### config.mk
export PLATFORM = ihp-sg13g2
export DESIGN_NAME = trap_arbiter
export DESIGN_NICKNAME = d
export VERILOG_FILES = /design/src/rtl/trap_arbiter.sv
export SDC_FILE = /design/constraint.sdc
export NUM_CORES = 1
export LEC_CHECK = 0
export ABC_AREA = 1
export ABC_CLOCK_PERIOD_IN_PS = 1200
export BUFFER_PORTS_ARGS = -buffer_cell sg13g2_buf_2
export CORE_MARGIN = 20
export CORE_UTILIZATION = 48
export CTS_BUF_LIST = sg13g2_buf_8
export DETAILED_ROUTE_END_ITERATION = 8
export PLACE_DENSITY = 0.8
export SLEW_MARGIN = 15
export SYNTH_ARGS = -nofsm -noshare
export SYNTH_HDL_FRONTEND = slang
export SYNTH_SLANG_ARGS = --single-unit
### constraint.sdc
create_clock -name clk -period 1.2 [get_ports clk]
set_clock_uncertainty 0.1 [all_clocks]
set_input_delay 0.24 -clock clk [delete_from_list [all_inputs] [get_ports clk]]
set_output_delay 0.24 -clock clk [all_outputs]
set_load 0.05 [all_outputs]
### src/rtl/trap_arbiter.sv
// trap_arbiter: front-end controller for the machine-mode trap handler.
// Arbitrates exceptions, mret and machine interrupts in IDLE, runs the
// pipeline flush handshake, issues one exc_en/irq_en pulse per trap and
// waits (bounded) for trap_taken. mret is followed by a settle cycle with
// no arbitration.
// Optional feature macro: TRAP_ARBITER_NMI_EN (adds nmi_req, highest priority).
module trap_arbiter #(
    parameter int unsigned TAKEN_TIMEOUT = 8,
    parameter int unsigned XLEN          = 64
) (
    input  logic            clk,
    input  logic            rst_n,
    input  logic            exc_valid,
    input  logic [3:0]      exc_code_in,
    input  logic [XLEN-1:0] exc_val_in,
    input  logic [XLEN-1:0] exc_pc,
    input  logic [XLEN-1:0] cur_pc,
    input  logic [2:0]      mip_in,
    input  logic [2:0]      mie_in,
    input  logic            mstatus_mie,
    input  logic            mret_req,
    input  logic            flush_ack,
    input  logic            trap_taken,
`ifdef TRAP_ARBITER_NMI_EN
    input  logic            nmi_req,
`endif
    output logic            flush_req,
    output logic            exc_en,
    output logic            irq_en,
    output logic [3:0]      exc_code,
    output logic [3:0]      irq_code,
    output logic [XLEN-1:0] exc_val,
    output logic [XLEN-1:0] irq_val,
    output logic [XLEN-1:0] pc_addr,
    output logic            mret,
    output logic            busy,
    output logic            timeout_err
);

    // ISSUE is the cycle between flush completion and the pulse;
    // MRET carries the mret pulse, MRET_HOLD is the settle cycle after it.
    typedef enum logic [2:0] {
        S_IDLE, S_FLUSH, S_ISSUE, S_WAIT_TAKEN, S_MRET, S_MRET_HOLD
    } state_t;

    state_t          state, state_n;
    logic            lat_irq, lat_irq_n;
    logic [3:0]      lat_code, lat_code_n;
    logic [XLEN-1:0] lat_val, lat_val_n;
    logic [XLEN-1:0] lat_pc, lat_pc_n;
    logic [7:0]      cnt, cnt_n;

    logic            flush_req_n, exc_en_n, irq_en_n, mret_n, timeout_err_n;
    logic [3:0]      exc_code_n, irq_code_n;
    logic [XLEN-1:0] exc_val_n, pc_addr_n;

    logic [2:0]      irq_pend;
    assign irq_pend = mip_in & mie_in & {3{mstatus_mie}};

`ifdef TRAP_ARBITER_NMI_EN
    logic nmi_d, nmi_pend, lat_nmi, lat_nmi_n, nmi_clr;

    // NMI rising-edge capture; pending clears when its irq_en issues
    always_ff @(posedge clk) begin
        if (!rst_n) begin
            nmi_d    <= 1'b0;
            nmi_pend <= 1'b0;
            lat_nmi  <= 1'b0;
        end else begin
            nmi_d   <= nmi_req;
            lat_nmi <= lat_nmi_n;
            if (nmi_req && !nmi_d)
                nmi_pend <= 1'b1;
            else if (nmi_clr)
                nmi_pend <= 1'b0;
        end
    end
`endif

    // State, latches and registered outputs
    always_ff @(posedge clk) begin
        if (!rst_n) begin
            state       <= S_IDLE;
            lat_irq     <= 1'b0;
            lat_code    <= '0;
            lat_val     <= '0;
            lat_pc      <= '0;
            cnt         <= '0;
            flush_req   <= 1'b0;
            exc_en      <= 1'b0;
            irq_en      <= 1'b0;
            exc_code    <= '0;
            irq_code    <= '0;
            exc_val     <= '0;
            irq_val     <= '0;
            pc_addr     <= '0;
            mret        <= 1'b0;
            busy        <= 1'b0;
            timeout_err <= 1'b0;
        end else begin
            state       <= state_n;
            lat_irq     <= lat_irq_n;
            lat_code    <= lat_code_n;
            lat_val     <= lat_val_n;
            lat_pc      <= lat_pc_n;
            cnt         <= cnt_n;
            flush_req   <= flush_req_n;
            exc_en      <= exc_en_n;
            irq_en      <= irq_en_n;
            exc_code    <= exc_code_n;
            irq_code    <= irq_code_n;
            exc_val     <= exc_val_n;
            irq_val     <= '0;
            pc_addr     <= pc_addr_n;
            mret        <= mret_n;
            busy        <= (state_n != S_IDLE);
            timeout_err <= timeout_err_n;
        end
    end

    // Arbitration, handshake sequencing and next-output computation
    always_comb begin
        state_n       = state;
        lat_irq_n     = lat_irq;
        lat_code_n    = lat_code;
        lat_val_n     = lat_val;
        lat_pc_n      = lat_pc;
        cnt_n         = cnt;
        flush_req_n   = 1'b0;
        exc_en_n      = 1'b0;
        irq_en_n      = 1'b0;
        exc_code_n    = '0;
        irq_code_n    = '0;
        exc_val_n     = '0;
        pc_addr_n     = '0;
        mret_n        = 1'b0;
        timeout_err_n = timeout_err;
`ifdef TRAP_ARBITER_NMI_EN
        lat_nmi_n     = lat_nmi;
        nmi_clr       = 1'b0;
`endif
        case (state)
            S_IDLE: begin
`ifdef TRAP_ARBITER_NMI_EN
                if (nmi_pend) begin
                    lat_irq_n   = 1'b1;
                    lat_nmi_n   = 1'b1;
                    lat_code_n  = 4'd0;
                    lat_val_n   = '0;
                    lat_pc_n    = cur_pc;
                    flush_req_n = 1'b1;
                    state_n     = S_FLUSH;
                end else
`endif
                if (exc_valid) begin
                    lat_irq_n   = 1'b0;
                    lat_code_n  = exc_code_in;
                    lat_val_n   = exc_val_in;
                    lat_pc_n    = exc_pc;
                    flush_req_n = 1'b1;
                    state_n     = S_FLUSH;
`ifdef TRAP_ARBITER_NMI_EN
                    lat_nmi_n   = 1'b0;
`endif
                end else if (mret_req) begin
                    mret_n  = 1'b1;
                    state_n = S_MRET;
                end else if (|irq_pend) begin
                    lat_irq_n   = 1'b1;
                    lat_code_n  = irq_pend[2] ? 4'd11 : (irq_pend[0] ? 4'd3 : 4'd7);
                    lat_val_n   = '0;
                    lat_pc_n    = cur_pc;
                    flush_req_n = 1'b1;
                    state_n     = S_FLUSH;
`ifdef TRAP_ARBITER_NMI_EN
                    lat_nmi_n   = 1'b0;
`endif
                end
            end
            S_FLUSH: begin
                if (flush_ack)
                    state_n = S_ISSUE;
                else
                    flush_req_n = 1'b1;
            end
            S_ISSUE: begin
                if (lat_irq) begin
                    irq_en_n   = 1'b1;
                    irq_code_n = lat_code;
                end else begin
                    exc_en_n   = 1'b1;
                    exc_code_n = lat_code;
                    exc_val_n  = lat_val;
                end
                pc_addr_n = lat_pc;
                cnt_n     = '0;
                state_n   = S_WAIT_TAKEN;
`ifdef TRAP_ARBITER_NMI_EN
                nmi_clr   = lat_nmi;
`endif
            end
            S_WAIT_TAKEN: begin
                if (trap_taken) begin
                    state_n = S_IDLE;
                end else if (cnt == 8'(TAKEN_TIMEOUT - 1)) begin
                    timeout_err_n = 1'b1;
                    state_n       = S_IDLE;
                end else begin
                    cnt_n = cnt + 8'd1;
                end
            end
            S_MRET:      state_n = S_MRET_HOLD;
            S_MRET_HOLD: state_n = S_IDLE;
            default:     state_n = S_IDLE;
        endcase
    end

endmodule

### ihp-sg13g2_excerpts/config.mk
# From ihp-sg13g2/config.mk (excerpt)
# The design's config.mk overrides what is set with ?=.
export DONT_USE_CELLS += \
sg13g2_lgcp_1 \
sg13g2_sighold \
sg13g2_slgcp_1 \
sg13g2_dfrbp_2
export MIN_ROUTING_LAYER    ?= Metal2
export MAX_ROUTING_LAYER    ?= Metal5
### ihp-sg13g2_excerpts/tech.lef
# From ihp-sg13g2/lef/sg13g2_tech.lef (excerpt)
LAYER Metal2
  TYPE ROUTING ;
  DIRECTION VERTICAL ;
  PITCH 0.48 ;
  WIDTH 0.20 ;
END Metal2
LAYER Metal3
  TYPE ROUTING ;
  DIRECTION HORIZONTAL ;
  PITCH 0.42 ;
  WIDTH 0.20 ;
END Metal3
LAYER Metal4
  TYPE ROUTING ;
  DIRECTION VERTICAL ;
  PITCH 0.48 ;
  WIDTH 0.20 ;
END Metal4
LAYER Metal5
  TYPE ROUTING ;
  DIRECTION HORIZONTAL ;
  PITCH 0.42 ;
  WIDTH 0.20 ;
END Metal5
# From ihp-sg13g2/lef/sg13g2_stdcell.lef (excerpt)
SITE CoreSite
  CLASS CORE ;
  SIZE 0.48 BY 3.78 ;
END CoreSite
### ihp-sg13g2_excerpts/setRC.tcl
# From ihp-sg13g2/setRC.tcl (excerpt)
# kohm/um and pF/um, for estimates until the routed wires are extracted.
set_layer_rc -layer Metal2 -resistance 2.53519E-03 -capacitance 1.69121E-04
set_layer_rc -layer Metal3 -resistance 1.54329E-03 -capacitance 1.82832E-04
set_layer_rc -layer Metal4 -resistance 6.31424E-04 -capacitance 1.66454E-04
set_layer_rc -layer Metal5 -resistance 6.84051E-04 -capacitance 8.57431E-05
set_wire_rc -signal -resistance 2.07259E-03 -capacitance 1.73072E-04
set_wire_rc -clock -resistance 2.48603E-03 -capacitance 1.44812E-04
### ihp-sg13g2_excerpts/cells.lib
/* Excerpt of the cell library that the flow read, with its values unchanged. Cells: for some kinds
   of gate, the type with the most instances after synthesis of the first run. It also covers part
   of the worst setup path after layout of the first run. Delay tables are given for some arcs of
   that path, cut to the rows and columns near its slews and loads. Of an arc's conditions, only
   those that set its delay on the path are kept. Everything else is left out. */
/* ihp-sg13g2/lib/sg13g2_stdcell_typ_1p20V_25C.lib */
library (sg13g2_stdcell_typ_1p20V_25C) {
  delay_model : table_lookup;
  capacitive_load_unit (1,pf);
  leakage_power_unit : "1pW";
  time_unit : "1ns";
  voltage_unit : "1V";
  nom_temperature : 25;
  nom_voltage : 1.2;
  operating_conditions (sg13g2_stdcell_typ_1p20V_25C) {
    process : 1;
    temperature : 25;
    voltage : 1.2;
  }
  lu_table_template (TIMING_DELAY_7x7ds1) {
    variable_1 : input_net_transition;
    variable_2 : total_output_net_capacitance;
  }
  cell (sg13g2_a21oi_1) {
    area : 9.072;
    cell_leakage_power : 114.477;
    pin (Y) {
      direction : "output";
      function : "!((A1*A2)+B1)";
      max_capacitance : 0.3;
    }
    pin (A1) {
      direction : "input";
      capacitance : 0.00301392;
      rise_capacitance : 0.00298592;
      fall_capacitance : 0.00304192;
    }
    pin (A2) {
      direction : "input";
      capacitance : 0.00304949;
      rise_capacitance : 0.00309582;
      fall_capacitance : 0.00300316;
    }
    pin (B1) {
      direction : "input";
      capacitance : 0.00287829;
      rise_capacitance : 0.0029488;
      fall_capacitance : 0.00280779;
    }
  }
  cell (sg13g2_buf_1) {
    area : 7.2576;
    cell_leakage_power : 110.317;
    pin (X) {
      direction : "output";
      function : "A";
      max_capacitance : 0.3;
    }
    pin (A) {
      direction : "input";
      capacitance : 0.00226339;
      rise_capacitance : 0.00229273;
      fall_capacitance : 0.00223405;
    }
  }
  cell (sg13g2_buf_16) {
    area : 45.36;
    pin (X) {
      direction : "output";
      function : "A";
      max_capacitance : 4.8;
      timing () {
        related_pin : "A";
        timing_sense : positive_unate;
        timing_type : combinational;
        cell_fall (TIMING_DELAY_7x7ds1) {
          index_1 ("0.0186, 0.0966, 0.174");
          index_2 ("0.001, 0.3744");
          values ( \
            "0.0631229, 0.12956", \
            "0.100157, 0.167888", \
            "0.124746, 0.194519" \
          );
        }
      }
    }
    pin (A) {
      direction : "input";
      capacitance : 0.0170499;
      rise_capacitance : 0.0173358;
      fall_capacitance : 0.016764;
    }
  }
  cell (sg13g2_dfrbpq_1) {
    area : 48.9888;
    cell_leakage_power : 510.516;
    pin (Q) {
      direction : "output";
      function : "IQ";
      max_capacitance : 0.3;
    }
    pin (CLK) {
      direction : "input";
      capacitance : 0.00276968;
      rise_capacitance : 0.00296935;
      fall_capacitance : 0.00253673;
    }
    pin (D) {
      direction : "input";
      capacitance : 0.00141962;
      rise_capacitance : 0.00140953;
      fall_capacitance : 0.00142972;
    }
    pin (RESET_B) {
      direction : "input";
      capacitance : 0.00508666;
      rise_capacitance : 0.00509659;
      fall_capacitance : 0.00507838;
    }
    ff (IQ,IQN) {
      clear : "RESET_B'";
      clocked_on : "CLK";
      next_state : "D";
    }
  }
  cell (sg13g2_dfrbpq_2) {
    area : 50.8032;
    pin (Q) {
      direction : "output";
      function : "IQ";
      max_capacitance : 0.6;
      timing () {
        related_pin : "CLK";
        timing_sense : non_unate;
        timing_type : rising_edge;
        cell_fall (TIMING_DELAY_7x7ds1) {
          index_1 ("0.0186, 0.0966");
          index_2 ("0.001, 0.0468, 0.078");
          values ( \
            "0.166796, 0.229169, 0.264228", \
            "0.204373, 0.266674, 0.301771" \
          );
        }
      }
    }
    pin (CLK) {
      direction : "input";
      capacitance : 0.00277906;
      rise_capacitance : 0.00297907;
      fall_capacitance : 0.00254571;
    }
    pin (D) {
      direction : "input";
      capacitance : 0.00142328;
      rise_capacitance : 0.00141333;
      fall_capacitance : 0.00143324;
    }
    pin (RESET_B) {
      direction : "input";
      capacitance : 0.00513072;
      rise_capacitance : 0.00514108;
      fall_capacitance : 0.00512209;
    }
    ff (IQ,IQN) {
      clear : "RESET_B'";
      clocked_on : "CLK";
      next_state : "D";
    }
  }
  cell (sg13g2_nand2_1) {
    area : 7.2576;
    cell_leakage_power : 81.2456;
    pin (Y) {
      direction : "output";
      function : "!(A*B)";
      max_capacitance : 0.3;
    }
    pin (A) {
      direction : "input";
      capacitance : 0.00288593;
      rise_capacitance : 0.00292764;
      fall_capacitance : 0.00284422;
    }
    pin (B) {
      direction : "input";
      capacitance : 0.00297812;
      rise_capacitance : 0.00309603;
      fall_capacitance : 0.0028602;
    }
  }
  cell (sg13g2_nand2_2) {
    area : 10.8864;
    pin (Y) {
      direction : "output";
      function : "!(A*B)";
      max_capacitance : 0.6;
      timing () {
        related_pin : "B";
        timing_sense : negative_unate;
        timing_type : combinational;
        cell_fall (TIMING_DELAY_7x7ds1) {
          index_1 ("0.0186, 0.0966");
          index_2 ("0.001, 0.0468, 0.078");
          values ( \
            "0.0335398, 0.133185, 0.199677", \
            "0.0573555, 0.170153, 0.237361" \
          );
        }
      }
    }
    pin (A) {
      direction : "input";
      capacitance : 0.00559162;
      rise_capacitance : 0.00568422;
      fall_capacitance : 0.00549903;
    }
    pin (B) {
      direction : "input";
      capacitance : 0.00571313;
      rise_capacitance : 0.00595231;
      fall_capacitance : 0.00547395;
    }
  }
  cell (sg13g2_nor2_1) {
    area : 7.2576;
    cell_leakage_power : 82.9235;
    pin (Y) {
      direction : "output";
      function : "!(A+B)";
      max_capacitance : 0.3;
    }
    pin (A) {
      direction : "input";
      capacitance : 0.00304068;
      rise_capacitance : 0.00301218;
      fall_capacitance : 0.00306918;
    }
    pin (B) {
      direction : "input";
      capacitance : 0.00291906;
      rise_capacitance : 0.00299277;
      fall_capacitance : 0.00284534;
    }
  }
  cell (sg13g2_nor2_2) {
    area : 10.8864;
    pin (Y) {
      direction : "output";
      function : "!(A+B)";
      max_capacitance : 0.3;
      timing () {
        related_pin : "B";
        timing_sense : negative_unate;
        timing_type : combinational;
        cell_rise (TIMING_DELAY_7x7ds1) {
          index_1 ("0.0186, 0.0966, 0.174");
          index_2 ("0.001, 0.0234");
          values ( \
            "0.0310609, 0.0993172", \
            "0.0515849, 0.133242", \
            "0.062146, 0.161613" \
          );
        }
      }
    }
    pin (A) {
      direction : "input";
      capacitance : 0.00580332;
      rise_capacitance : 0.0057576;
      fall_capacitance : 0.00584904;
    }
    pin (B) {
      direction : "input";
      capacitance : 0.00560432;
      rise_capacitance : 0.00575112;
      fall_capacitance : 0.00545751;
    }
  }
  cell (sg13g2_o21ai_1) {
    area : 9.072;
    pin (Y) {
      direction : "output";
      function : "!((A1+A2)*B1)";
      max_capacitance : 0.3;
      timing () {
        related_pin : "B1";
        timing_sense : negative_unate;
        timing_type : combinational;
        when : "(!A1 * A2)";
        cell_rise (TIMING_DELAY_7x7ds1) {
          index_1 ("0.0186, 0.0966");
          index_2 ("0.001, 0.0234");
          values ( \
            "0.0262113, 0.103863", \
            "0.049992, 0.147256" \
          );
        }
      }
    }
    pin (A1) {
      direction : "input";
      capacitance : 0.00337155;
      rise_capacitance : 0.00346418;
      fall_capacitance : 0.00327892;
    }
    pin (A2) {
      direction : "input";
      capacitance : 0.0033406;
      rise_capacitance : 0.00352754;
      fall_capacitance : 0.00315366;
    }
    pin (B1) {
      direction : "input";
      capacitance : 0.00320963;
      rise_capacitance : 0.00329962;
      fall_capacitance : 0.00311964;
    }
  }
}
# The excerpt's cells in the synthesized netlist of the first run

Instances and area:

| cell                          | count | area of all instances (um^2) |
|---|---|---|
| dfrbpq_1                      | 286   | 14010.8 |
| nor2_1                        | 214   | 1553.1 |
| a21oi_1                       | 204   | 1850.7 |
| nand2_1                       | 148   | 1074.1 |
| buf_1                         | 92    | 667.7 |
| o21ai_1                       | 12    | 108.9 |
| nor2_2                        | 10    | 108.9 |
| nand2_2                       | 6     | 65.3 |
| buf_16                        | 1     | 45.4 |
| types not in the excerpt (15) | 291   | 2730.7 |
| all cells                     | 1264  | 22215.5 |

# Cell delays on the worst setup path of the routed design of the first run

Extracted parasitics: loads include the wires, and delays are computed at the effective capacitance, not at the whole load.

Kind: flip-flop to flip-flop
Clock arrival at the launching flip-flop: 0.2813 ns

Arcs:

| cell     | timing arc | edges      | input wire delay (ns) | slew at the input (ns) | fanout | load capacitance (pF) | arc delay (ns) | arrival at the output (ns) |
|---|---|---|---|---|---|---|---|---|
| dfrbpq_2 | CLK->Q     | rise->fall | 0.0000                | 0.0326                 | 2      | 0.0114                | 0.1877         | 0.4690 |
| nor2_2   | B->Y       | fall->rise | 0.0001                | 0.0310                 | 2      | 0.0098                | 0.0618         | 0.5309 |
| nand2_2  | A->Y       | rise->fall | 0.0001                | 0.0577                 | 2      | 0.0205                | 0.0852         | 0.6162 |
| nor2_2   | B->Y       | fall->rise | 0.0007                | 0.0759                 | 2      | 0.0098                | 0.0766         | 0.6936 |
| nand2_2  | B->Y       | rise->fall | 0.0001                | 0.0647                 | 3      | 0.0220                | 0.0966         | 0.7903 |
| buf_8    | A->X       | fall->fall | 0.0003                | 0.0794                 | 1      | 0.0192                | 0.0985         | 0.8890 |
| buf_16   | A->X       | fall->fall | 0.0002                | 0.0246                 | 8      | 0.1413                | 0.0862         | 0.9754 |
| buf_16   | A->X       | fall->fall | 0.0073                | 0.0449                 | 8      | 0.0655                | 0.0867         | 1.0695 |
| o21ai_1  | B1->Y      | fall->rise | 0.0014                | 0.0282                 | 1      | 0.0083                | 0.0553         | 1.1262 |
| nand2_2  | A->Y       | rise->fall | 0.0001                | 0.1161                 | 3      | 0.0254                | 0.1191         | 1.2454 |
| nand2_2  | A->Y       | fall->rise | 0.0003                | 0.0991                 | 1      | 0.0041                | 0.0454         | 1.2910 |

Arrival: 1.2911 ns
Required time: 1.2638 ns
Path slack: -0.0273 ns

==> results of run 1 <==
[cell usage after synthesis (2+ instances only)]
library cell,number
sg13g2_dfrbpq_1,286
sg13g2_nor2_1,214
sg13g2_a21oi_1,204
sg13g2_nand2_1,148
sg13g2_nor2b_1,115
sg13g2_buf_1,92
sg13g2_inv_1,84
sg13g2_buf_2,18
sg13g2_buf_8,18
sg13g2_nor2b_2,17
sg13g2_buf_4,13
sg13g2_o21ai_1,12
sg13g2_nor2_2,10
sg13g2_nand3_1,9
sg13g2_nand2_2,6
sg13g2_nor3_1,5
sg13g2_inv_2,3
sg13g2_inv_4,3
sg13g2_nand4_1,2
[worst min-delay path: cells and delay by family]
family                 cells  cell delay (ns)
AOI/OAI and AO/OA          1             0.05
and+or+nand+nor            1             0.03
buffers and inverters      1             0.06
[area by class of cell]
cell class	count	area [um^2]	share of cell area, %
inverter	90	515.3	1.612
clock buffer	49	1156	3.617
clock inverter	2	10.89	0.03407
timing repair buffer	555	6664	20.85
multi-input combinational	744	7054	22.07
tie	350	2540	7.949
sequential	286	14020	43.86
[how the worst min path moves through the flow]
| stage | depth (start not counted) | start | end | slack (ns) |
|---|---|---|---|---|
| 2_1_floorplan | 2 | lat_pc[0]$_SDFFE_PN0P_ | pc_addr[0]$_SDFF_PN0_ | 0.15 |
| 3_3_place_gp | 2 | lat_pc[16]$_SDFFE_PN0P_ | pc_addr[16]$_SDFF_PN0_ | 0.16 |
| 3_5_place_dp | 2 | lat_pc[58]$_SDFFE_PN0P_ | pc_addr[58]$_SDFF_PN0_ | 0.16 |
| 4_1_cts | 3 | exc_val_in[61] | lat_val[61]$_SDFFE_PN0P_ | 0.008 |
| 5_1_grt | 3 | exc_val_in[62] | lat_val[62]$_SDFFE_PN0P_ | 0.001 |
| 6_report | 3 | exc_val_in[48] | lat_val[48]$_SDFFE_PN0P_ | 0.03 |
[through the flow]
stage / area (um^2) / utilization, % / hold WS, ns / total power (uW) / worst slack (ns)
2_1_floorplan: 24740 / - / 0.1512 / 16040 / 0.05049
3_3_place_gp: 28680 / 63.14 / 0.1559 / 17160 / -0.2291
3_5_place_dp: 28680 / 63.16 / 0.1594 / 17270 / -0.3255
4_1_cts: 30340 / 66.79 / 0.008042 / 22890 / -0.04531
5_1_grt: 31960 / 70.36 / 0.001228 / 24610 / -0.1612
6_report: 31960 / 70.36 / 0.03292 / 23860 / -0.02731
[state kept, by name, indices dropped and copies added (netlist names)]
| signal | count |
|---|---|
| busy | 1 |
| cnt | 8 |
| exc_code | 4 |
| exc_en | 1 |
| exc_val | 64 |
| flush_req | 1 |
| irq_code | 4 |
| irq_en | 1 |
| lat_code | 4 |
| lat_irq | 1 |
| lat_pc | 64 |
| lat_val | 64 |
| mret | 1 |
| pc_addr | 64 |
| state | 3 |
| timeout_err | 1 |
[report_power, final]
part | internal (uW) | switching [uW]
logic | 2380 | 2140
clock network | 3010 | 2340
registers | 13800 | 230
[per-layer routing]
metal   global-route usage, %  up-vias  routed length, um
Metal1                      -     5419                  -
Metal3                  14.05      183              20040
Metal2                  26.56     4376              30740
Metal4                 0.3939        0               1516
Metal5                      0        -                  0
[repair_timing]
action	4_1_cts	5_1_grt
setup buffers	7	13
resized for setup	70	238
endpoints found under the setup margin	195	258
pin swaps	23	51
[cell families after synthesis]
logic type | Yosys count
AO/OA/AOI/OAI | 216
flip-flops | 286
buffers and inverters | 232
other | 2
AND/OR/NAND/NOR | 528
==> impl_metrics.env, run 1 <==
export IMPL_die_y_um=255.1
export IMPL_placeable_core_region_um2=45420
export IMPL_antenna_violations_before_repair=0
export IMPL_timing_worst_slew_pin_value_ns=0.2594
export IMPL_setup_ws_ns=-0.02731
export IMPL_r2r_end="busy$_SDFF_PN0_"
export IMPL_setup_violations_final=15
export IMPL_cts_hold_buffers_added=0
export IMPL_crit_path_frequent_cell="sg13g2_nand2_2"
export IMPL_worstRegToRegCells=10
export IMPL_cp_depth=10
export IMPL_syn_instance_count=1264
export IMPL_max_clock_buf_depth=3
export IMPL_yosysWarningCount=1
export IMPL_synth_compound_area_share_pct=8.821
export IMPL_dp_final_hpwl_mm=40.87
export IMPL_timing_critical_path_slowest_cell_delay_ns=0.19
export IMPL_syn_mean_instance_area_um2=17.58
export IMPL_ctsHtreeMaxLevel=3
export IMPL_combinational_family_with_the_most_area_after_synthesis="simple AND/OR/NAND/NOR gates"
export IMPL_critical_path_required_ns=1.26
export IMPL_syn2layout_area_growth_pct=43.85
export IMPL_num_vias=9978
export IMPL_cap_violations=0
export IMPL_number_of_global_route_vias_before_repair=10250
export IMPL_finalWorstPathRequiredPeriod_ns=1.227
export IMPL_die_x_um=255.1
export IMPL_worst_setup_hold_path_clk_slew_ns=0.03
export IMPL_vias_per_cell=4.806
export IMPL_cts_tree="built"
export IMPL_postSynth_topFlopCell="sg13g2_dfrbpq_1"
export IMPL_taps=0
export IMPL_nets=2281
export IMPL_drtPass1Iterations=5
export IMPL_final_layout_setup_total_negative_slack_ns=-0.1104
export IMPL_later_pin_clock_latency_in_the_skew_report_ns=0.28
export IMPL_worst_path_dominant_cell_family="simple AND/OR/NAND/NOR gates"
export IMPL_initial_utilization_pct=48.91
export IMPL_timing_critical_path_fanout_max=8
export IMPL_syn_area_um2=22220
export IMPL_netlist_top_cell_by_area="sg13g2_dfrbpq_1"
export IMPL_hold_class="in -> reg"
export IMPL_synth_xor_xnor_area_share_pct=0
export IMPL_cts_sinks=286
export IMPL_simple_gate_portion_of_the_synthesized_area_pct=19.04
export IMPL_drtAntennaViolNets=0
export IMPL_drive_gt1_share_pct=36.46
export IMPL_placed_cells_incl_taps=2007
export IMPL_grt_setup_unrepaired="yes"
export IMPL_number_of_filler_instances_in_the_final_layout=2011
export IMPL_wl_per_cell_um=25.19
export IMPL_maximum_number_of_pins_on_one_net_before_global_route_repair=9
export IMPL_startpoint="state[0]$_SDFF_PN0_"
export IMPL_cp_buffers_inverters=3
export IMPL_vdd_drop_max_v=0.01154
export IMPL_maxSlewViolCount=0
export IMPL_crit_reg2reg_launch="state[0]$_SDFF_PN0_"
export IMPL_max_clock_freq_mhz=814.8
export IMPL_wl_mm=52.30
export IMPL_post_synth_mux_area_share_pct=0
export IMPL_synth_seq_cells=286
export IMPL_critical_path_class="reg -> reg"
export IMPL_drv_fanout=0
export IMPL_grt_util_all_layers_pct=9.894
export IMPL_synth_top_area_share_pct=63.07
export IMPL_top_level_ports=415
export IMPL_status="finished, violations left"
export IMPL_crit_path_start_kind="flop"
export IMPL_leakagePower_uw=1.086
export IMPL_commonest_cells_after_routing_fill_and_taps_aside="sg13g2_buf_2, sg13g2_tiehi, sg13g2_dfrbpq_1"
export IMPL_critPathCapture="busy$_SDFF_PN0_"
export IMPL_drtIter0Drc=392
export IMPL_slowest_stage="sg13g2_dfrbpq_2"
export IMPL_cellPowerDensity_nw_per_um2=746.5
export IMPL_period_share_pct=102.3
export IMPL_critical_path_cell_chain="nor2_2 -> nand2_2 -> nor2_2 -> nand2_2 -> buf_8 -> buf_16 -> buf_16 -> o21ai_1 -> nand2_2 -> nand2_2"
export IMPL_die_area_um2=65090
export IMPL_layout_cells_most_common="sg13g2_buf_2"
export IMPL_post_layout_nonfiller_instances=2076
export IMPL_register_area_share_after_synthesis_pct=63.07
export IMPL_endpoint_kind="flop"
export IMPL_violated_checks="setup timing"
export IMPL_port_buffers=350
export IMPL_dominant_cells_by_area_after_synthesis="sg13g2_dfrbpq_1, sg13g2_a21oi_1, sg13g2_nor2_1"
export IMPL_synthDistinctLibCells=24
export IMPL_cts_root_buf="sg13g2_buf_8"
export IMPL_reg2reg_setup_slack_ns=-0.03
export IMPL_fp_row_count=56
export IMPL_grt_pass1_wl_mm=74.33
export IMPL_cp_arrival_ns=1.29
export IMPL_placer_congestion_estimate=0.6044
export IMPL_cts_made_buffers=45
export IMPL_gr_total_overflow=0
export IMPL_residual_drc=0
export IMPL_max_slew_margin_pct=89.66
export IMPL_n_antenna_cell=0
export IMPL_finalHoldViolCount=0
(Power assumes the default switching activity.)
==> inputs of run 2 (changes only) <==
--- a/config.mk
+++ b/config.mk
@@ -5,7 +5,6 @@
 export SDC_FILE = /design/constraint.sdc
 export NUM_CORES = 1
 export LEC_CHECK = 0
-export ABC_AREA = 1
 export ABC_CLOCK_PERIOD_IN_PS = 1200
 export BUFFER_PORTS_ARGS = -buffer_cell sg13g2_buf_2
 export CORE_MARGIN = 20
==> run 2 against run 1 <==
- the flow still finishes with violations (setup timing)
- synthesized cell count decreased by 5.4%
- clock power decreased by 1%
- register-to-register slack got worse by 0.10 ns
- sequential share of layout area increased by 0.52 points
- via count decreased by 2.9%
- critical endpoint is now lat_val[59]$_SDFFE_PN0P_
- largest cell class unchanged
==> impl_metrics.env, run 2 <==
export IMPL_cts_root_buf="sg13g2_buf_8"
export IMPL_critical_path_required_ns=1.25
export IMPL_cell_with_the_most_instances_after_synthesis="sg13g2_dfrbpq_1"
export IMPL_dp_final_hpwl_mm=39.91
export IMPL_cp_arrival_ns=1.38
export IMPL_syn_area_um2=22230
export IMPL_maximum_number_of_pins_on_one_net_before_global_route_repair=9
export IMPL_drv_fanout=0
export IMPL_gr_total_overflow=0
export IMPL_netlist_top_cell_by_area="sg13g2_dfrbpq_1"
export IMPL_taps=0
export IMPL_max_slew_margin_pct=91.50
export IMPL_drt_metal2_wl_mm=29.14
export IMPL_max_clock_freq_mhz=751.8
export IMPL_status="finished, violations left"
export IMPL_register_area_share_after_synthesis_pct=63.03
export IMPL_grt_util_all_layers_pct=9.825
export IMPL_antenna_violations_before_repair=0
export IMPL_finalWorstPathRequiredPeriod_ns=1.330
export IMPL_worst_setup_hold_path_clk_slew_ns=0.04
export IMPL_post_layout_nonfiller_instances=2005
export IMPL_syn2layout_area_growth_pct=42.09
export IMPL_critical_path_class="reg -> reg"
export IMPL_dominant_cells_by_area_after_synthesis="sg13g2_dfrbpq_1, sg13g2_and2_1, sg13g2_buf_8"
export IMPL_setup_violations_final=242
export IMPL_wl_mm=51.39
export IMPL_setup_ws_ns=-0.1302
export IMPL_route_metal3_wl_mm=21.14
export IMPL_num_vias=9687
export IMPL_yosysWarningCount=1
export IMPL_drtIter0Drc=415
export IMPL_timing_critical_path_fanout_max=8
export IMPL_drtPass1Iterations=5
export IMPL_grt_pass1_wl_mm=73.61
export IMPL_postSynth_topFlopCell="sg13g2_dfrbpq_1"
export IMPL_drtAntennaViolNets=0
export IMPL_finalHoldViolCount=0
export IMPL_n_antenna_cell=0
export IMPL_dp_slack_ns=-0.3598
export IMPL_nets=2211
export IMPL_synth_top_area_share_pct=63.03
export IMPL_placer_congestion_estimate=0.6070
export IMPL_die_y_um=255.2
export IMPL_endpoint_kind="flop"
export IMPL_later_pin_clock_latency_in_the_skew_report_ns=0.28
export IMPL_initial_utilization_pct=48.94
export IMPL_cellPowerDensity_nw_per_um2=737.8
export IMPL_commonest_cells_after_routing_fill_and_taps_aside="sg13g2_buf_2, sg13g2_tiehi, sg13g2_dfrbpq_1"
export IMPL_metal4_length_mm=1.115
export IMPL_timing_worst_slew_pin_value_ns=0.2130
export IMPL_crit_path_start_kind="flop"
export IMPL_wl_per_cell_um=25.63
export IMPL_syn_instance_count=1196
export IMPL_cts_made_buffers=45
export IMPL_hold_class="in -> reg"
export IMPL_residual_drc=0
export IMPL_vias_per_cell=4.831
export IMPL_placeable_core_region_um2=45420
export IMPL_port_buffers=350
export IMPL_vdd_drop_max_v=0.007266
export IMPL_grt_setup_unrepaired="yes"
export IMPL_top_layer="Metal4"
export IMPL_number_of_global_route_vias_before_repair=10060
export IMPL_syn_mean_instance_area_um2=18.59
export IMPL_max_clock_buf_depth=3
export IMPL_violated_checks="setup timing"
export IMPL_maxSlewViolCount=0
export IMPL_drive_gt1_share_pct=28.13
export IMPL_placed_cells_incl_taps=1910
export IMPL_synth_top_cells_by_count="sg13g2_dfrbpq_1, sg13g2_and2_1, sg13g2_buf_1"
export IMPL_top_level_ports=415
export IMPL_cap_violations=0
export IMPL_cts_sinks=286
export IMPL_ctsHtreeMaxLevel=3
export IMPL_die_area_um2=65120
export IMPL_layout_cells_most_common="sg13g2_buf_2"
export IMPL_die_x_um=255.2
export IMPL_leakagePower_uw=1.129
export IMPL_period_share_pct=110.8
export IMPL_fp_row_count=56
export IMPL_cts_tree="built"
export IMPL_synthDistinctLibCells=33
export IMPL_synth_seq_cells=286
==> run 2: cell types whose count changed in the layout (fill, tap and decap cells not counted), moves of 55 or more <==
cell / before / now
sg13g2_and2_1: 0 / 262
sg13g2_nor2b_1: 110 / 4
sg13g2_nor2_1: 150 / 65
sg13g2_a21oi_1: 129 / 74
sg13g2_a21oi_2: 75 / 1
sg13g2_o21ai_1: 12 / 71
sg13g2_nor2_2: 74 / 14
==> run 2: cell type report <==
class,count,area [um^2]
fill,2020,13830
clock inverter,1,7.258
tie,350,2540
inverter,73,402.8
timing repair buffer,555,7071
multi-input combinational,691,6390
sequential,286,14020
clock buffer,49,1156
==> run 2: critical path, stage by stage, from the launching register on <==
cell and delay, ns:
sg13g2_dfrbpq_2 0.20, sg13g2_or3_1 0.16, sg13g2_a221oi_1 0.13, sg13g2_buf_2 0.14, sg13g2_nand2b_2 0.11, sg13g2_buf_8 0.11
sg13g2_buf_16 0.09, sg13g2_buf_16 0.07, sg13g2_o21ai_1 0.08
==> run 2: routing by layer <==
layer,track usage (%),vias to the layer above
Metal1,-,5259
Metal2,25.21,4266
Metal3,15.06,162
Metal4,0.1335,0
Metal5,0,-
==> run 2: path summary, 6_finish.rpt <==
kind	slack, ns	start	cells past startpoint	to
worst min-delay path	0.03	exc_val_in[11]	3	lat_val[11]$_SDFFE_PN0P_
worst max-delay path	-0.13	state[2]$_SDFF_PN0_	8	lat_val[59]$_SDFFE_PN0P_
worst max register to register	-0.13	state[2]$_SDFF_PN0_	8	lat_val[59]$_SDFFE_PN0P_
worst min register to register	0.17	lat_val[37]$_SDFFE_PN0P_	1	exc_val[37]$_SDFF_PP0_
==> run 2: cells by family after synthesis <==
| group | count (synthesis) | share of synthesized area [%] |
|---|---|---|
| AO/OA/AOI/OAI | 153 | 6.375 |
| AND/OR/NAND/NOR | 536 | 21.17 |
| multiplexers | 2 | 0.1633 |
| flip-flops | 286 | 63.03 |
| buffers and inverters | 217 | 9.199 |
| other | 2 | 0.06530 |
==> run 2: per-stage QoR <==
stage	area [um^2]	TNS, ns	utilization (%)	power [uW]	hold slack [ns]
6_report	31580	-11.53	69.54	23300	0.02690
5_1_grt	31580	-31.06	69.54	24070	-0.002631
4_1_cts	30080	-8.524	66.24	22710	0.001011
3_5_place_dp	28090	-26.53	61.85	17040	0.1596
3_3_place_gp	28060	-24.55	61.79	16940	0.1587
2_1_floorplan	24750	0	-	16280	0.1544
==> run 2: where the power goes <==
part           internal [uW]  switching, uW  total [uW]
logic                   1950           1810        3760
clock network           3010           2270        5280
registers              14000            266       14300
==> run 2: timing repair <==
item                       CTS  global route
gates cloned                 0             0
hold endpoints to repair    11             9
hold buffers                11             9
pin swaps                   22            48
setup buffers               10            18
gates resized for setup     68           126
setup endpoints to repair  139           233
==> inputs of run 3 (changes only) <==
--- a/config.mk
+++ b/config.mk
@@ -5,13 +5,14 @@
 export SDC_FILE = /design/constraint.sdc
 export NUM_CORES = 1
 export LEC_CHECK = 0
-export ABC_CLOCK_PERIOD_IN_PS = 1200
+export ABC_CLOCK_PERIOD_IN_PS = 1350
 export BUFFER_PORTS_ARGS = -buffer_cell sg13g2_buf_2
 export CORE_MARGIN = 20
-export CORE_UTILIZATION = 48
+export CORE_UTILIZATION = 53
 export CTS_BUF_LIST = sg13g2_buf_8
 export DETAILED_ROUTE_END_ITERATION = 8
-export PLACE_DENSITY = 0.8
+export PLACE_DENSITY = 0.84
+export SETUP_SLACK_MARGIN = 0.3
 export SLEW_MARGIN = 15
 export SYNTH_ARGS = -nofsm -noshare
 export SYNTH_HDL_FRONTEND = slang
==> constraint.sdc (replaced) <==
create_clock -name clk -period 1.35 [get_ports clk]
set_clock_uncertainty 0.1 [all_clocks]
set_input_delay 0.27 -clock clk [delete_from_list [all_inputs] [get_ports clk]]
set_output_delay 0.27 -clock clk [all_outputs]
set_load 0.05 [all_outputs]
==> run 3 against run 2 <==
- the flow now finishes without violations
- wire length grew 5.0%
- via count grew 3.6%
- die area shrank 8.0%
- fmax shrank 0.26%
- worst setup slack gained 0.15 ns
- final area shrank 1.2%
- clock-buffer cell count is the same
- largest cell class unchanged
- highest routed layer unchanged
==> impl_metrics.env, run 3 (synthesis gave the netlist of run 2 again) <==
export IMPL_setup_violations_final=0
export IMPL_cts_made_buffers=45
export IMPL_end_of_the_worst_hold_path="lat_val[0]$_SDFFE_PN0P_"
export IMPL_later_pin_clock_latency_in_the_skew_report_ns=0.29
export IMPL_cts_root_buf="sg13g2_buf_8"
export IMPL_crit_reg2reg_launch="state[0]$_SDFF_PN0_"
export IMPL_grt_util_all_layers_pct=11.32
export IMPL_endpoint_kind="flop"
export IMPL_maximum_number_of_pins_on_one_net_before_global_route_repair=9
export IMPL_leakagePower_uw=0.8802
export IMPL_num_vias=10040
export IMPL_status="complete, no violations"
export IMPL_vdd_drop_max_v=0.008545
export IMPL_cp_arrival_ns=1.37
export IMPL_nets=2178
export IMPL_hold_class="in -> reg"
export IMPL_die_area_um2=59920
export IMPL_port_buffers=350
export IMPL_drive_gt1_share_pct=28.70
export IMPL_r2r_end="lat_pc[0]$_SDFFE_PN0P_"
export IMPL_antenna_violations_before_repair=0
export IMPL_die_x_um=244.8
export IMPL_critical_path_cell_chain="or3_1 -> a221oi_1 -> buf_2 -> buf_8 -> buf_16 -> buf_16 -> buf_16 -> nor2_2 -> nor3_2"
export IMPL_cellPowerDensity_nw_per_um2=669.6
export IMPL_max_clock_freq_mhz=749.8
export IMPL_cts_hold_buffers_added=0
export IMPL_placer_congestion_estimate=0.5920
export IMPL_place_area_um2=27710
export IMPL_wl_mm=53.94
export IMPL_finalHoldViolCount=0
export IMPL_cts_sinks=286
export IMPL_drv_fanout=0
export IMPL_cap_violations=0
export IMPL_timing_worst_slew_pin_value_ns=0.2361
export IMPL_commonest_cells_after_routing_fill_and_taps_aside="sg13g2_buf_2, sg13g2_tiehi, sg13g2_dfrbpq_1"
export IMPL_critical_path_class="reg -> reg"
export IMPL_max_clock_buf_depth=3
export IMPL_syn2layout_area_growth_pct=40.41
export IMPL_period_share_pct=98.79
export IMPL_taps=0
export IMPL_dp_final_hpwl_mm=39.88
export IMPL_timing_critical_path_fanout_max=8
export IMPL_finish_utilization_pct=76.19
export IMPL_number_of_global_route_vias_before_repair=9872
export IMPL_layout_cells_most_common="sg13g2_buf_2"
export IMPL_crit_path_start_kind="flop"
export IMPL_drtAntennaViolNets=0
export IMPL_top_level_ports=415
export IMPL_initial_utilization_pct=54.26
export IMPL_die_y_um=244.8
export IMPL_reg2reg_setup_slack_ns=0.02
export IMPL_placeable_core_region_um2=40970
export IMPL_vias_per_cell=5.091
export IMPL_finalWorstPathRequiredPeriod_ns=1.334
export IMPL_maxSlewViolCount=0
export IMPL_worst_setup_hold_path_clk_slew_ns=0.04
export IMPL_worstHoldStart="exc_val_in[0]"
export IMPL_slowest_stage="sg13g2_dfrbpq_2"
export IMPL_n_antenna_cell=0
export IMPL_wl_per_cell_um=27.35
export IMPL_min_delay_path_depth=3
export IMPL_critical_path_required_ns=1.39
export IMPL_cts_tree="built"
export IMPL_drtIter0Drc=677
export IMPL_ctsHtreeMaxLevel=3
export IMPL_grt_setup_unrepaired="yes"
export IMPL_final_cell_area_um2=31210
export IMPL_residual_drc=0
export IMPL_timing_critical_path_slowest_cell_delay_ns=0.19
export IMPL_grt_pass1_wl_mm=76.31
export IMPL_drtPass1Iterations=4
export IMPL_gr_total_overflow=0
export IMPL_crit_path_frequent_cell="sg13g2_buf_16"
export IMPL_max_slew_margin_pct=90.59
export IMPL_fp_row_count=53
export IMPL_worstRegToRegCells=9
==> run 3: cell types whose count changed in the layout (fill, tap and decap cells not counted), sizes merged <==
cell	previous run	this run
buf	584	571
dlygate4sd3	20	0
==> run 3: final cells by class <==
type | instances | area, um^2
flip-flops and latches | 286 | 14010
fillers | 1640 | 9754
repair buffers | 522 | 6619
multi-input cells | 691 | 6467
tie cells | 350 | 2540
clock buffers | 49 | 1156
inverters | 73 | 410.1
clock inverters | 1 | 7.258
==> run 3: repair_timing <==
action	in CTS	in global routing
pin swaps	32	28
setup buffers	16	8
endpoints found under the setup margin	285	301
resized for setup	167	56
cloned	0	0
endpoints found under the hold margin	0	0
==> run 3: power by group <==
part / switching [uW] / internal, uW
registers: 263 / 12400
clock network: 2140 / 2680
logic: 1680 / 1700
==> run 3: per-stage QoR <==
step / TNS [ns] / setup WS, ns / hold WS [ns] / power [uW] / cells
2_1_floorplan: 0 / 0.1935 / 0.1544 / 14600 / 1544
3_3_place_gp: -12.77 / -0.1578 / 0.1562 / 14960 / 1895
3_5_place_dp: -21.72 / -0.2674 / 0.1582 / 15070 / 1898
4_1_cts: 0 / 0.05936 / 0.02325 / 20470 / 1964
5_1_grt: -1.338 / -0.1078 / 0.002278 / 21530 / 1972
6_report: 0 / 0.01635 / 0.04023 / 20900 / 1972
==> run 3: how the worst max path moves through the flow <==
stage | endpoint | depth (start not counted) | start
after global routing | lat_pc[0]$_SDFFE_PN0P_ | 9 | state[0]$_SDFF_PN0_
after floorplan | lat_val[15]$_SDFFE_PN0P_ | 7 | mret_req
after detailed placement | lat_val[37]$_SDFFE_PN0P_ | 9 | exc_valid
final | lat_pc[0]$_SDFFE_PN0P_ | 9 | state[0]$_SDFF_PN0_
after global placement | lat_val[6]$_SDFFE_PN0P_ | 9 | exc_valid
after CTS | lat_val[47]$_SDFFE_PN0P_ | 8 | state[0]$_SDFF_PN0_
==> run 3: per-layer routing <==
| layer | wire [um] | share of wire, % | track usage, % | vias up |
|---|---|---|---|---|
| Metal1 | - | - | - | 5178 |
| Metal5 | 0 | 0 | 0 | - |
| Metal2 | 32110 | 60 | 32.10 | 4552 |
| Metal3 | 19560 | 36 | 14.82 | 309 |
| Metal4 | 2274 | 4.2 | 0.2866 | 0 |
==> run 3: critical path, delay by kind of cell, from the launching register on <==
family	cells	cell delay, ns
buffers and inverters	5	0.45
AO/OA/AOI/OAI	1	0.12
AND/OR/NAND/NOR	3	0.33
flip-flops	1	0.19
